<file path="src/rtl/mem_arbiter_if.sv">
// mem_arbiter_if: requester and memory bus bundle for the two-port memory arbiter
// Parameters: WIDTH data width, AW address width.
// slave modport (arbiter side):
//   in  cpu_req/cpu_wen/cpu_addr/cpu_wdata, dbg_req/dbg_wen/dbg_addr/dbg_wdata, mem_rdata/mem_ready
//   out cpu_ack/cpu_rdata, dbg_ack/dbg_rdata, mem_cs/mem_wen/mem_addr/mem_wdata, owner
// master modport (requesters plus memory): the mirror image.
interface mem_arbiter_if #(
  parameter int WIDTH = 32,
  parameter int AW = 16
);
  logic cpu_req;
  logic cpu_wen;
  logic [AW-1:0] cpu_addr;
  logic [WIDTH-1:0] cpu_wdata;
  logic cpu_ack;
  logic [WIDTH-1:0] cpu_rdata;
  logic dbg_req;
  logic dbg_wen;
  logic [AW-1:0] dbg_addr;
  logic [WIDTH-1:0] dbg_wdata;
  logic dbg_ack;
  logic [WIDTH-1:0] dbg_rdata;
  logic mem_cs;
  logic mem_wen;
  logic [AW-1:0] mem_addr;
  logic [WIDTH-1:0] mem_wdata;
  logic [WIDTH-1:0] mem_rdata;
  logic mem_ready;
  logic [1:0] owner;
  modport slave (
    input cpu_req, cpu_wen, cpu_addr, cpu_wdata,
    input dbg_req, dbg_wen, dbg_addr, dbg_wdata,
    input mem_rdata, mem_ready,
    output cpu_ack, cpu_rdata, dbg_ack, dbg_rdata,
    output mem_cs, mem_wen, mem_addr, mem_wdata, owner
  );
  modport master (
    output cpu_req, cpu_wen, cpu_addr, cpu_wdata,
    output dbg_req, dbg_wen, dbg_addr, dbg_wdata,
    output mem_rdata, mem_ready,
    input cpu_ack, cpu_rdata, dbg_ack, dbg_rdata,
    input mem_cs, mem_wen, mem_addr, mem_wdata, owner
  );
endinterface

</file>
<file path="src/rtl/mem_arbiter.sv">
// mem_arbiter: shares one single-port memory between the CPU and debug buses, one transaction at a time
// Ports: clk system clock; reset synchronous active-low; bus mem_arbiter_if.slave carrying
//   both requester ports (req/wen/addr/wdata in, ack/rdata out), the memory port
//   (cs/wen/addr/wdata out, rdata/ready in) and the owner status (00 idle, 01 CPU, 10 debug).
// Option: define MEM_ARB_RR_EN for round-robin tie breaking; otherwise the CPU wins every tie.
module mem_arbiter #(
  parameter int WIDTH = 32,
  parameter int AW = 16
) (
  input logic clk,
  input logic reset,
  mem_arbiter_if.slave bus
);
  typedef enum logic [1:0] {IDLE, ACCESS, ACK} state_t;
  state_t state;
  logic pick_dbg;
  logic sel_wen;
  logic [AW-1:0] sel_addr;
  logic [WIDTH-1:0] sel_wdata;
`ifdef MEM_ARB_RR_EN
  // set when the debug port took the most recent grant; reset value makes the CPU win the first tie
  logic last_dbg;
  always_comb pick_dbg = bus.dbg_req & (~bus.cpu_req | ~last_dbg);
`else
  always_comb pick_dbg = bus.dbg_req & ~bus.cpu_req;
`endif
  always_comb begin
    sel_wen = pick_dbg ? bus.dbg_wen : bus.cpu_wen;
    sel_addr = pick_dbg ? bus.dbg_addr : bus.cpu_addr;
    sel_wdata = pick_dbg ? bus.dbg_wdata : bus.cpu_wdata;
  end
  always_ff @(posedge clk) begin
    if (!reset) begin
      state <= IDLE;
      bus.mem_cs <= 1'b0;
      bus.mem_wen <= 1'b0;
      bus.mem_addr <= '0;
      bus.mem_wdata <= '0;
      bus.cpu_ack <= 1'b0;
      bus.dbg_ack <= 1'b0;
      bus.cpu_rdata <= '0;
      bus.dbg_rdata <= '0;
      bus.owner <= 2'b00;
`ifdef MEM_ARB_RR_EN
      last_dbg <= 1'b1;
`endif
    end else begin
      case (state)
        IDLE: if (bus.cpu_req | bus.dbg_req) begin
          bus.mem_cs <= 1'b1;
          bus.mem_wen <= sel_wen;
          bus.mem_addr <= sel_addr;
          bus.mem_wdata <= sel_wdata;
          bus.owner <= pick_dbg ? 2'b10 : 2'b01;
`ifdef MEM_ARB_RR_EN
          last_dbg <= pick_dbg;
`endif
          state <= ACCESS;
        end
        ACCESS: if (bus.mem_ready) begin
          // owner still names the winner here, so it steers the read data and the ack
          if (!bus.mem_wen && bus.owner[0]) bus.cpu_rdata <= bus.mem_rdata;
          if (!bus.mem_wen && bus.owner[1]) bus.dbg_rdata <= bus.mem_rdata;
          bus.mem_cs <= 1'b0;
          bus.cpu_ack <= bus.owner[0];
          bus.dbg_ack <= bus.owner[1];
          state <= ACK;
        end
        ACK: begin
          bus.cpu_ack <= 1'b0;
          bus.dbg_ack <= 1'b0;
          bus.owner <= 2'b00;
          state <= IDLE;
        end
        default: state <= IDLE;
      endcase
    end
  end
endmodule

</file>
<file path="src/flat_wrapper.sv">
// flat-port wrapper written by rule: the top's interface ports become plain ports
module mem_arbiter_flat 
#(
  parameter int WIDTH = 32,
  parameter int AW = 16
)
  (clk, reset, bus_cpu_req, bus_cpu_wen, bus_cpu_addr, bus_cpu_wdata, bus_dbg_req, bus_dbg_wen, bus_dbg_addr, bus_dbg_wdata, bus_mem_rdata, bus_mem_ready, bus_cpu_ack, bus_cpu_rdata, bus_dbg_ack, bus_dbg_rdata, bus_mem_cs, bus_mem_wen, bus_mem_addr, bus_mem_wdata, bus_owner);
  mem_arbiter_if #(.WIDTH(WIDTH), .AW(AW)) bus_i ();
  input logic clk;
  input logic reset;
  input wire logic [$bits(bus_i.cpu_req)-1:0] bus_cpu_req;
  input wire logic [$bits(bus_i.cpu_wen)-1:0] bus_cpu_wen;
  input wire logic [$bits(bus_i.cpu_addr)-1:0] bus_cpu_addr;
  input wire logic [$bits(bus_i.cpu_wdata)-1:0] bus_cpu_wdata;
  input wire logic [$bits(bus_i.dbg_req)-1:0] bus_dbg_req;
  input wire logic [$bits(bus_i.dbg_wen)-1:0] bus_dbg_wen;
  input wire logic [$bits(bus_i.dbg_addr)-1:0] bus_dbg_addr;
  input wire logic [$bits(bus_i.dbg_wdata)-1:0] bus_dbg_wdata;
  input wire logic [$bits(bus_i.mem_rdata)-1:0] bus_mem_rdata;
  input wire logic [$bits(bus_i.mem_ready)-1:0] bus_mem_ready;
  output wire logic [$bits(bus_i.cpu_ack)-1:0] bus_cpu_ack;
  output wire logic [$bits(bus_i.cpu_rdata)-1:0] bus_cpu_rdata;
  output wire logic [$bits(bus_i.dbg_ack)-1:0] bus_dbg_ack;
  output wire logic [$bits(bus_i.dbg_rdata)-1:0] bus_dbg_rdata;
  output wire logic [$bits(bus_i.mem_cs)-1:0] bus_mem_cs;
  output wire logic [$bits(bus_i.mem_wen)-1:0] bus_mem_wen;
  output wire logic [$bits(bus_i.mem_addr)-1:0] bus_mem_addr;
  output wire logic [$bits(bus_i.mem_wdata)-1:0] bus_mem_wdata;
  output wire logic [$bits(bus_i.owner)-1:0] bus_owner;
  assign bus_i.cpu_req = bus_cpu_req;
  assign bus_i.cpu_wen = bus_cpu_wen;
  assign bus_i.cpu_addr = bus_cpu_addr;
  assign bus_i.cpu_wdata = bus_cpu_wdata;
  assign bus_i.dbg_req = bus_dbg_req;
  assign bus_i.dbg_wen = bus_dbg_wen;
  assign bus_i.dbg_addr = bus_dbg_addr;
  assign bus_i.dbg_wdata = bus_dbg_wdata;
  assign bus_i.mem_rdata = bus_mem_rdata;
  assign bus_i.mem_ready = bus_mem_ready;
  assign bus_cpu_ack = bus_i.cpu_ack;
  assign bus_cpu_rdata = bus_i.cpu_rdata;
  assign bus_dbg_ack = bus_i.dbg_ack;
  assign bus_dbg_rdata = bus_i.dbg_rdata;
  assign bus_mem_cs = bus_i.mem_cs;
  assign bus_mem_wen = bus_i.mem_wen;
  assign bus_mem_addr = bus_i.mem_addr;
  assign bus_mem_wdata = bus_i.mem_wdata;
  assign bus_owner = bus_i.owner;
  mem_arbiter #(.WIDTH(WIDTH), .AW(AW)) u_core (.clk(clk), .reset(reset), .bus(bus_i));
endmodule
</file>
<file path="config.mk">
export PLATFORM = ihp-sg13g2
export DESIGN_NAME = mem_arbiter_flat
export DESIGN_NICKNAME = d
export VERILOG_FILES = /design/src/rtl/mem_arbiter_if.sv /design/src/rtl/mem_arbiter.sv /design/src/flat_wrapper.sv
export SDC_FILE = /design/constraint.sdc
export NUM_CORES = 1
export LEC_CHECK = 0
export ABC_AREA = 1
export BUFFER_PORTS_ARGS = -buffer_cell sg13g2_buf_2
export CAP_MARGIN = 30
export CORE_ASPECT_RATIO = 1.2
export CORE_MARGIN = 24
export CORE_UTILIZATION = 56
export CTS_BUF_LIST = sg13g2_buf_2
export DETAILED_ROUTE_END_ITERATION = 8
export GPL_TIMING_DRIVEN = 0
export HOLD_SLACK_MARGIN = 0.12
export PLACE_DENSITY = 0.9
export SETUP_SLACK_MARGIN = 0.3
export SLEW_MARGIN = 10
export SYNTH_ARGS = -nofsm -noshare
export SYNTH_HDL_FRONTEND = slang
export SYNTH_SLANG_ARGS = --single-unit
</file>
<file path="constraint.sdc">
create_clock -name clk -period 3 [get_ports clk]
set_clock_uncertainty 0.15 [all_clocks]
set_input_delay 0.45 -clock clk [delete_from_list [all_inputs] [get_ports clk]]
set_output_delay 0.45 -clock clk [all_outputs]
set_load 0.05 [all_outputs]
</file>
# Word-level counts from Yosys, hierarchy flattened
# Cells that the tools add are included.
dict set report totals {
  ff_bits 120
  out_inout_bits 118
  elab_cells 47
}
dict set report op_classes {
  n_eq_ne 4
  n_mux 16
  bitwise_logic 3
  n_reduce_logical 14
}
# operator n
set op_table {}
lappend op_table {{32-bit 2-to-1 mux} 1}
lappend op_table {{16-bit 2-to-1 mux} 1}
lappend op_table {{3-bit AND reduction} 3}
lappend op_table {{2-bit 2-to-1 mux} 4}
lappend op_table {{2-bit one-hot mux with 2 select lines} 2}
lappend op_table {{2-bit AND reduction} 4}
lappend op_table {{1-bit one-hot mux with 2 select lines} 3}
lappend op_table {{2-bit nonzero test} 3}
lappend op_table {{1-bit 2-to-1 mux} 5}
lappend op_table {{2-bit by 1-bit equality test with 1-bit output (second input constant)} 1}
lappend op_table {{2-bit equality test (second input constant)} 1}
lappend op_table {{1-bit logical AND} 2}
lappend op_table {{2-bit logical NOT} 1}
lappend op_table {{2-bit by 1-bit != test with 1-bit output (second input constant)} 1}
lappend op_table {{2-bit != test (second input constant)} 1}
lappend op_table {{1-bit bitwise AND} 1}
lappend op_table {{1-bit logical NOT} 1}
lappend op_table {{1-bit inverter} 1}
lappend op_table {{1-bit bitwise OR} 1}

# Logic depth before layout (Yosys ltp)
# Gate-level depths: netlist (run 1).
dict set report logic_depth {
  word_depth 5
  mapped_depth 8
}

# Worst setup path after synthesis (run 1)
# OpenSTA, ideal clock, no wires.
dict set report synth_timing {
  path_type {input to register}
  from {input port bus_mem_ready}
  to {register u_core.bus.dbg_rdata[30] (netlist name)}
  t_arrival_ps 994
  required_ps 2732
  setup_slack_ps 1738
  path_stages 7
  n_path_buf 2
  cell_sequence {nand3_1 nor2b_2 buf_8 buf_16 nand2_1 nand2_2 nor2b_2}
}
dict set report synth_via {
  elab_chain_cells 1
}
# item line_no
set synth_rtl {}
lappend synth_rtl {{start: declaration} flat_wrapper.sv:20} ;# input wire logic [$bits(bus_i.mem_ready)-1:0] bus_mem_ready;
lappend synth_rtl {{3-bit AND reduction (no source line)} --}
# No other way between the ends.
# A chain may end at the register's enable or synchronous reset.

# Worst setup path after layout (run 1)
dict set report layout_timing {
  from {input port bus_cpu_req}
  to {register u_core.bus.mem_wdata[28] (netlist name)}
}
dict set report layout_via {
  elab_chain_cells 3
  word_cells_on_any_way 5
}
# item line_no
set layout_rtl {}
lappend layout_rtl {{start: declaration} flat_wrapper.sv:11} ;# input wire logic [$bits(bus_i.cpu_req)-1:0] bus_cpu_req;
lappend layout_rtl {{1-bit inverter} mem_arbiter.sv:25} ;# always_comb pick_dbg = bus.dbg_req & ~bus.cpu_req;
lappend layout_rtl {{1-bit bitwise AND} mem_arbiter.sv:25}
lappend layout_rtl {{32-bit 2-to-1 mux} mem_arbiter.sv:30} ;# sel_wdata = pick_dbg ? bus.dbg_wdata : bus.cpu_wdata;
# Parallel ways exist; a longest one is shown, timed or not.

==> results of run 1 <==
==> layout make-up <==
class	instances	area [um^2]
clock inverters	8	43.5
plain buffers	49	907
multi-input cells	535	4340
fillers	750	3590
repair buffers	369	3800
clock buffers	49	445
flip-flops and latches	120	5880
tie cells	120	871
inverters	90	504
==> worst reg2reg max path, stage by stage (launching register included) <==
cell	delay (ps)
dfrbpq_1	250
nor2_2	110
inv_1	40
nor2_1	60
buf_2	130
buf_8	90
buf_1	190
buf_8	130
buf_1	180
o21ai_1	90
nor2_1	80
==> through the flow <==
stage | instance area [um^2] | hold slack (ps)
3_3_place_gp | 14800 | 134
3_5_place_dp | 15100 | 143
2_1_floorplan | 12500 | 177
5_1_grt | 16800 | 112
6_report | 16800 | 154
4_1_cts | 15900 | 121
==> flip-flops by register name, indices dropped and copies added, names as in the netlist <==
name and count:
u_core.bus.cpu_ack 1, u_core.bus.cpu_rdata 32, u_core.bus.dbg_ack 1, u_core.bus.dbg_rdata 32, u_core.bus.mem_addr 16, u_core.bus.mem_cs 1, u_core.bus.mem_wdata 32, u_core.bus.mem_wen 1
u_core.bus.owner 2, u_core.state 2
==> cell families (layout without fill, tap and decap cells) <==
kind of cell,after synthesis,in the layout
AND/OR/NAND/NOR,431,431
other,1,120
flip-flops,120,120
AO/OA/AOI/OAI,104,104
buffers and inverters,139,565
==> cells in the final DEF, fill, tap and decap left out, drive strengths merged <==
cell type,Yosys,routed
a21oi,4,4
inv,90,98
nor2,105,105
dlygate4sd3,0,74
nor2b,66,66
nand2,193,193
nand2b,64,64
nand3,3,3
buf,49,393
o21ai,100,100
tiehi,1,120
dfrbpq,120,120
==> power breakdown <==
part           internal, mW  switching [mW]
clock                 0.328           0.431
sequential             2.27          0.0348
combinational         0.270           0.403
total                  2.87           0.868
==> layer usage <==
metal	vias to the layer above	track usage [%]
Metal1	3458	-
Metal2	3187	28.7
Metal3	437	16.3
Metal4	2	0.535
Metal5	-	0
==> worst min path at each step <==
stage,startpoint,endpoint,slack [ps],cells past startpoint
final,u_core.bus.dbg_ack,u_core.bus.dbg_ack,150,2
after global routing,bus_cpu_wdata[4],u_core.bus.mem_wdata[4],110,5
after CTS,bus_mem_rdata[21],u_core.bus.cpu_rdata[21],120,5
after detailed placement,u_core.bus.mem_cs,u_core.bus.mem_cs,140,2
after global placement,u_core.bus.cpu_ack,u_core.bus.cpu_ack,130,2
after floorplan,u_core.state[0],u_core.state[0],180,2
==> what timing repair did <==
action                                 CTS  global route
hold buffers                            22            52
endpoints found under the hold margin   33            61
resized for setup                        0             0
==> impl_metrics.yaml, run 1 <==
route:
  routed_wl_mm: 35.0
  metal3RoutedLength_mm: 14.0
  drt-pass1-iter-count: 5
  drc: 0
  first_iter_violations: 624
  route.metal4.wl_mm: 3.47
  wl_per_cell_um: 26.1
  vias_per_cell: 5.29
  route.vias.total: 7084
  wl_metal2_mm: 17.5
  routed.top_layer: "Metal5"
  antenna_left: 0
critical_path:
  crit_fanout: 8
  path_cells: "dlygate4sd3_1 -> buf_2 -> inv_1 -> nand2_1 -> buf_4 -> buf_8 -> buf_1 -> buf_4 -> buf_1 -> o21ai_1 -> dlygate4sd3_1 -> nor2_1 -> nor2_1"
  reg2reg_setup_slack_ps: 1360
  reg2reg_from: "u_core.state[1]"
  end_kind: "register"
  cp.arrival_ps: 2380
  endpoint: "u_core.bus.mem_wdata[28]"
  max_stage_delay_ps: 390
  critPathKind: "input pin to register"
  cp-start-kind: "input pin"
  worst-path-buf-inv: 9
  regToRegEndpoint: "u_core.bus.mem_addr[12]"
  cp_top_family: "buffers and inverters"
  crit_required_ps: 3160
  reg2reg_depth: 10
  worstSetupStartpoint: "bus_cpu_req"
  slowest_stage: "dlygate4sd3_1"
  crit_cells: 13
outcome:
  violations: "fanout limit"
  status: "complete, but fails checks"
grt:
  grt_pass1_vias: 6274
  grt_overflow: 0
  grt_pass1_wl_mm: 44.7
  grtUsageTotal_pct: 11.0
  antenna_found_initial: 0
  grt_max_degree: 17
sta:
  rsz0062_at_grt: "false"
  post-route-period-util_pct: 73.9
  drv_fanout: 1
  setup-violations-final: 0
  fmax_mhz: 451
  tns_ps: 0
  maxSlewHeadroom_pct: 90.4
  hold_viol: 0
  min_period_ps: 2220
  tightest_slew_ps: 241
  final.setup.worst_slack_ps: 783
  slew_viol_final: 0
clocking:
  clkLatencyLatePin_ps: 410
  cts_setup_buffers: 0
  tritoncts: "built"
  clock_sinks: 120
  cts-htree-levels: 5
  cts-buffers-inserted: 49
  clk_pin_slew_ps: 50
  root_buffer: "buf_2"
  clk_path_buf_depth: 3
job:
  max_cap_violations: 0
synth:
  synth_area_leaders: "dfrbpq_1, nand2_1, o21ai_1"
  synth.most_common_cell: "nand2_1"
  synth_area_um2: 11600
  synth_ff_type: "dfrbpq_1"
  synth.largest_area_cell: "dfrbpq_1"
  synth-seq-cells: 120
  synth_cell_types: 20
  synth_comb_area_leader: "simple AND/OR/NAND/NOR gates"
  syn_inst: 795
  synth-xor-area-share_pct: 0
  synthTopCellsByCount: "nand2_1, dfrbpq_1, nor2_1, o21ai_1, inv_1"
  yosysWarnings: 1
  syn_avg_cell_area_um2: 14.6
  synth_compound_area_share_pct: 8.11
  synth-simple-area-share_pct: 29.2
  muxShareOfSynthArea_pct: 0
  synth-seq-area-share_pct: 50.5
  netlist.area_leader.share_pct: 50.5
floorplan:
  taps: 0
  boundaryPins: 253
  initial_core_util_pct: 57.1
  rows: 41
  die_area_um2: 37000
  coreArea_um2: 20400
  die_w_um: 180
  fp.dieH_um: 206
placed_design:
  io_buffers: 251
  hpwl_mm: 24.6
  pre_cts_ws_ps: 1170
  place_congestion: 0.612
  dp.cells: 1209
power:
  p_total_mw: 3.74
  powerDensity_nw_per_um2: 222
  vdd.ir_drop.worst_mv: 4.68
  p_leak_nw: 378
final_layout:
  stdcell_count: 1340
  antenna_cells: 0
  area_growth_pct: 44.3
  nets: 1469
  drive_gt1_share_pct: 26.3
  final_core_util_pct: 82.4
hold_path:
  hp-class: "register to register"
Power figures use the tool's default switching activity.
==> run 2: changes to the inputs <==
Settings changed: CORE_UTILIZATION 56 to 52, PLACE_DENSITY 0.9 to 0.84.
Clock period 3 ns to 2.22 ns, I/O delays scaled along.
==> run 2 against run 1 <==
Effect of this change:
- the run still ends with fanout limit unresolved
- via count up 8.1%
- non-clock buffer count increased by 63
- worst setup slack worse by 500 ps
- combinational power increased by 53%
- sequential cell count unchanged
- sequential share of layout area is 2.0 points lower
- power grew 39%
- sequential power grew 36%
==> impl_metrics.yaml, run 2 (synthesized netlist as in run 1, its figures left out) <==
clocking:
  tritoncts: "built"
  root_buffer: "buf_2"
  cts_setup_buffers: 0
  clk_pin_slew_ps: 60
  clk_path_buf_depth: 3
  clkLatencyLatePin_ps: 420
  clock_sinks: 120
  cts-buffers-inserted: 49
  cts-htree-levels: 5
route:
  vias_per_cell: 5.46
  wl_per_cell_um: 28.3
  route.metal4.wl_mm: 4.49
  routed_wl_mm: 39.7
  wl_metal2_mm: 19.9
  antenna_left: 0
  drt-pass1-iter-count: 5
  drc: 0
  metal3RoutedLength_mm: 15.3
  first_iter_violations: 769
  route.vias.total: 7660
grt:
  grt_pass1_wl_mm: 57.4
  grt_max_degree: 17
  grt_overflow: 0
  antenna_found_initial: 0
  grtUsageTotal_pct: 13.5
  grt_pass1_vias: 7456
critical_path:
  reg2reg_from: "u_core.state[1]"
  crit_fanout: 8
  critPathKind: "input pin to register"
  reg2reg_setup_slack_ps: 550
  end_kind: "register"
  regToRegEndpoint: "u_core.bus.mem_addr[14]"
  cp.arrival_ps: 2080
  reg2reg_depth: 10
  crit_required_ps: 2360
  cp-start-kind: "input pin"
hold_path:
  worstHoldStart: "u_core.bus.cpu_ack"
  hp-class: "register to register"
  hold_depth: 2
  whs_endpoint: "u_core.bus.cpu_ack"
floorplan:
  boundaryPins: 253
  die_area_um2: 39100
  initial_core_util_pct: 53.8
  coreArea_um2: 21600
  die_w_um: 185
  taps: 0
  rows: 42
  fp.dieH_um: 212
sta:
  min_period_ps: 1940
  slew_viol_final: 0
  setup-violations-final: 0
  drv_fanout: 1
  maxSlewHeadroom_pct: 90.6
  rsz0062_at_grt: "false"
  hold_viol: 0
  fmax_mhz: 516
  tightest_slew_ps: 234
  post-route-period-util_pct: 87.3
  tns_ps: 0
placed_design:
  place_congestion: 0.612
  io_buffers: 251
  hpwl_mm: 24.7
  dp.cells: 1209
final_layout:
  antenna_cells: 0
  drive_gt1_share_pct: 25.2
  nets: 1532
  mostFrequentLayoutCells: "buf_2, nand2_1, dlygate4sd3_1"
  stdcell_count: 1403
  largestRegisters: "u_core.bus.cpu_rdata: 32 flops, u_core.bus.dbg_rdata: 32 flops, u_core.bus.mem_wdata: 32 flops"
  area_growth_pct: 53.2
  layout_commonest_cell: "buf_2"
power:
  p_comb_share_pct: 19.8
  p_clk_share_pct: 20.2
  p_sw_share_pct: 24.0
  p_sw_mw: 1.25
  p_int_mw: 3.95
  powerDensity_nw_per_um2: 292
  p_seq_share_pct: 60.0
  vdd.ir_drop.worst_mv: 5.77
  p_leak_nw: 412
outcome:
  status: "complete, but fails checks"
  violations: "fanout limit"
job:
  max_cap_violations: 0
## run 2: critical path: stages
cell and delay [ps]:
dlygate4sd3_1 380, buf_2 90, inv_1 50, nand2_1 60, buf_4 110, buf_8 90
buf_4 80, buf_1 160, o21ai_1 170, dlygate4sd3_1 430, nor2_1 50, nor2_1 80
## run 2: metal layers
layer   global-route usage (%)  up-vias  share of wire, %
Metal1                       -     3571                 -
Metal2                    35.3     3536                50
Metal3                    18.0      543                39
Metal4                    2.71       10                11
Metal5                       0        -              0.11
## run 2: how the worst max path moves through the flow
stage | start | to | slack, ps
after floorplan | u_core.bus.owner[1] | u_core.bus.dbg_rdata[30] | 1050
after global placement | bus_cpu_req | u_core.bus.mem_wdata[8] | 930
after detailed placement | bus_cpu_req | u_core.bus.mem_addr[11] | 600
after CTS | bus_cpu_req | u_core.bus.mem_addr[7] | 320
after global routing | bus_cpu_req | u_core.bus.mem_wdata[29] | 300
final | bus_cpu_req | u_core.bus.mem_wdata[29] | 280
## run 2: area by class of cell
cell class | instances | area, um^2
Clock buffer | 49 | 445
Clock inverter | 8 | 43.5
Sequential cell | 120 | 5880
Timing Repair Buffer | 432 | 4840
Tie cell | 120 | 871
Buffer | 49 | 907
Multi-Input combinational cell | 535 | 4340
Fill cell | 793 | 3820
Inverter | 90 | 504
## run 2: repair_timing
| item | CTS | global route |
|---|---|---|
| resized for setup | 0 | 2 |
| hold buffers | 137 | 0 |
| endpoints found under the setup margin | 0 | 2 |
| hold endpoints to repair | 119 | 0 |
## run 2: through the flow
| step | util, % | hold slack [ps] | cell area [um^2] | worst slack, ps | total power, mW |
|---|---|---|---|---|---|
| 2_1_floorplan | - | 177 | 12500 | 1050 | 3.65 |
| 3_3_place_gp | 68.3 | 134 | 14800 | 925 | 3.90 |
| 3_5_place_dp | 69.8 | 140 | 15100 | 601 | 3.94 |
| 4_1_cts | 82.3 | 163 | 17800 | 316 | 5.08 |
| 5_1_grt | 82.4 | 184 | 17800 | 302 | 5.35 |
| 6_report | 82.4 | 156 | 17800 | 282 | 5.20 |
## run 2: power by group through the flow
stage,clock network (mW),registers (mW),logic (mW)
floorplan,0,3.34,0.306
global placement,0,3.15,0.751
detailed placement,0,3.15,0.783
CTS,1.01,3.11,0.958
global route,1.14,3.12,1.09
finish,1.05,3.12,1.03
==> run 3: changes to the inputs <==
Settings changed: REMOVE_ABC_BUFFERS set to 1.
==> run 3 against run 2 <==
Effect of this change:
- clock power barely moved
- largest power group unchanged
- highest routed layer unchanged
- via count down 1.9%
- register-to-register slack worse by 150 ps
- power fell by 1.5%
- utilization is 3.2 points lower
- sequential power hardly changed
- the flow still finishes with violations (fanout limit)
==> impl_metrics.yaml, run 3 (synthesized netlist as in run 1, its figures left out) <==
power:
  p_seq_share_pct: 60.9
  vdd.ir_drop.worst_mv: 4.05
  p_total_mw: 5.12
  p_leak_nw: 441
  p_clk_share_pct: 20.3
  p_sw_mw: 1.22
  p_comb_share_pct: 18.8
  p_sw_share_pct: 23.8
  p_int_mw: 3.90
  powerDensity_nw_per_um2: 299
job:
  max_cap_violations: 0
final_layout:
  drive_gt1_share_pct: 22.8
  fillers: 793
  area_growth_pct: 47.2
  antenna_cells: 0
  nets: 1514
  mostFrequentLayoutCells: "buf_2, nand2_1, dlygate4sd3_1"
  largestRegisters: "u_core.bus.cpu_rdata: 32 flops, u_core.bus.dbg_rdata: 32 flops, u_core.bus.mem_wdata: 32 flops"
  stdcell_count: 1385
  layout_commonest_cell: "buf_2"
placed_design:
  hpwl_mm: 23.4
  place_congestion: 0.599
  dp.cells: 1193
  io_buffers: 252
critical_path:
  path_cells: "dlygate4sd3_1 -> buf_2 -> inv_1 -> nand2_1 -> buf_1 -> buf_2 -> buf_1 -> buf_2 -> nand2_1 -> o21ai_1 -> dlygate4sd3_1 -> nor2_1 -> nor2_1"
  slowest_stage: "dlygate4sd3_1"
  reg2reg_from: "u_core.state[1]"
  cp-start-kind: "input pin"
  regToRegEndpoint: "u_core.bus.mem_addr[1]"
  crit_fanout: 6
  endpoint: "u_core.bus.mem_addr[6]"
  end_kind: "register"
  cpMostUsedCell: "buf_2"
  max_stage_delay_ps: 420
  reg2reg_depth: 11
  critPathKind: "input pin to register"
  crit_required_ps: 2370
  cp.arrival_ps: 2090
  reg2reg_setup_slack_ps: 400
  worstSetupStartpoint: "bus_cpu_req"
route:
  first_iter_violations: 718
  wl_per_cell_um: 27.6
  drc: 0
  drt-pass1-iter-count: 5
  vias_per_cell: 5.42
  antenna_left: 0
  routed_wl_mm: 38.2
  route.vias.total: 7511
clocking:
  root_buffer: "buf_2"
  clk_path_buf_depth: 3
  tritoncts: "built"
  clk_pin_slew_ps: 60
  clkLatencyLatePin_ps: 420
  clock_sinks: 120
  cts-buffers-inserted: 49
  cts-htree-levels: 5
  cts_setup_buffers: 0
grt:
  grt_max_degree: 17
  top_usage_layer: "Metal2"
  metal4_usage_pct: 1.14
  grt_overflow: 0
  grtUsagemetal3_pct: 20.5
  metal2_usage_pct: 31.1
  grt_pass1_vias: 7421
  grtUsageTotal_pct: 12.9
  grt_pass1_wl_mm: 55.9
  antenna_found_initial: 0
floorplan:
  fp.dieH_um: 212
  coreArea_um2: 21600
  taps: 0
  boundaryPins: 253
  die_area_um2: 39100
  initial_core_util_pct: 53.8
  die_w_um: 185
  rows: 42
sta:
  post-route-period-util_pct: 87.4
  maxSlewHeadroom_pct: 91.2
  hold_viol: 0
  setup-violations-final: 0
  fmax_mhz: 515
  rsz0062_at_grt: "true"
  drv_fanout: 1
  slew_viol_final: 0
  tightest_slew_ps: 221
  min_period_ps: 1940
hold_path:
  hp-class: "register to register"
  hold_depth: 2
outcome:
  status: "complete, but fails checks"
  violations: "fanout limit"
==> run 3: critical path: cells and delay by family <==
kind            cells  cell delay [ps]
buf+inv             8             1450
simple gates        4              240
compound gates      1               60
==> run 3: timing repair <==
| action | CTS | global route |
|---|---|---|
| hold endpoints to repair | 117 | 0 |
| hold buffers | 135 | 0 |
| endpoints found under the setup margin | 0 | 18 |
| resized for setup | 0 | 6 |
==> run 3: how the worst min path moves through the flow <==
stage | from | end | slack (ps)
final | u_core.bus.dbg_ack | u_core.bus.dbg_ack | 160
after global routing | u_core.bus.dbg_ack | u_core.bus.dbg_ack | 180
after CTS | u_core.bus.dbg_ack | u_core.bus.dbg_ack | 160
after detailed placement | u_core.bus.dbg_ack | u_core.bus.dbg_ack | 140
after global placement | u_core.bus.cpu_ack | u_core.bus.cpu_ack | 130
after floorplan | u_core.state[0] | u_core.state[0] | 180
==> run 3: cell type report <==
cell class,instances,area [um^2],area share [%]
Multi-Input combinational cell,535,4340,25.3
Sequential cell,120,5880,34.3
Tie cell,120,871,5.08
Inverter,90,504,2.94
Clock buffer,49,445,2.59
Timing Repair Buffer,463,5050,29.5
Clock inverter,8,43.5,0.254
==> run 3: power groups by stage <==
stage | clock network (mW) | registers [mW] | logic [mW]
2_1_floorplan | 0 | 3.34 | 0.243
3_3_place_gp | 0 | 3.15 | 0.714
3_5_place_dp | 0 | 3.16 | 0.728
4_1_cts | 1.02 | 3.11 | 0.890
5_1_grt | 1.14 | 3.12 | 1.01
6_report | 1.04 | 3.12 | 0.962
==> run 3: stage by stage <==
step           area (um^2)  utilization, %  worst slack (ps)  TNS [ps]  hold slack (ps)
6_report             17100            79.2               280         0              159
3_3_place_gp         13900            64.1             -1570    -79710              133
3_5_place_dp         14400            66.7               360         0              145
5_1_grt              17100            79.2               261         0              180
4_1_cts              17100            79.1               334         0              160
2_1_floorplan        11600               -              -397    -20170              176
==> run 3: routing by layer <==
metal / wire, um / part of all wire, %
Metal4: 3080 / 8.1
Metal2: 17700 / 46
Metal5: 45 / 0.12
Metal3: 17400 / 46
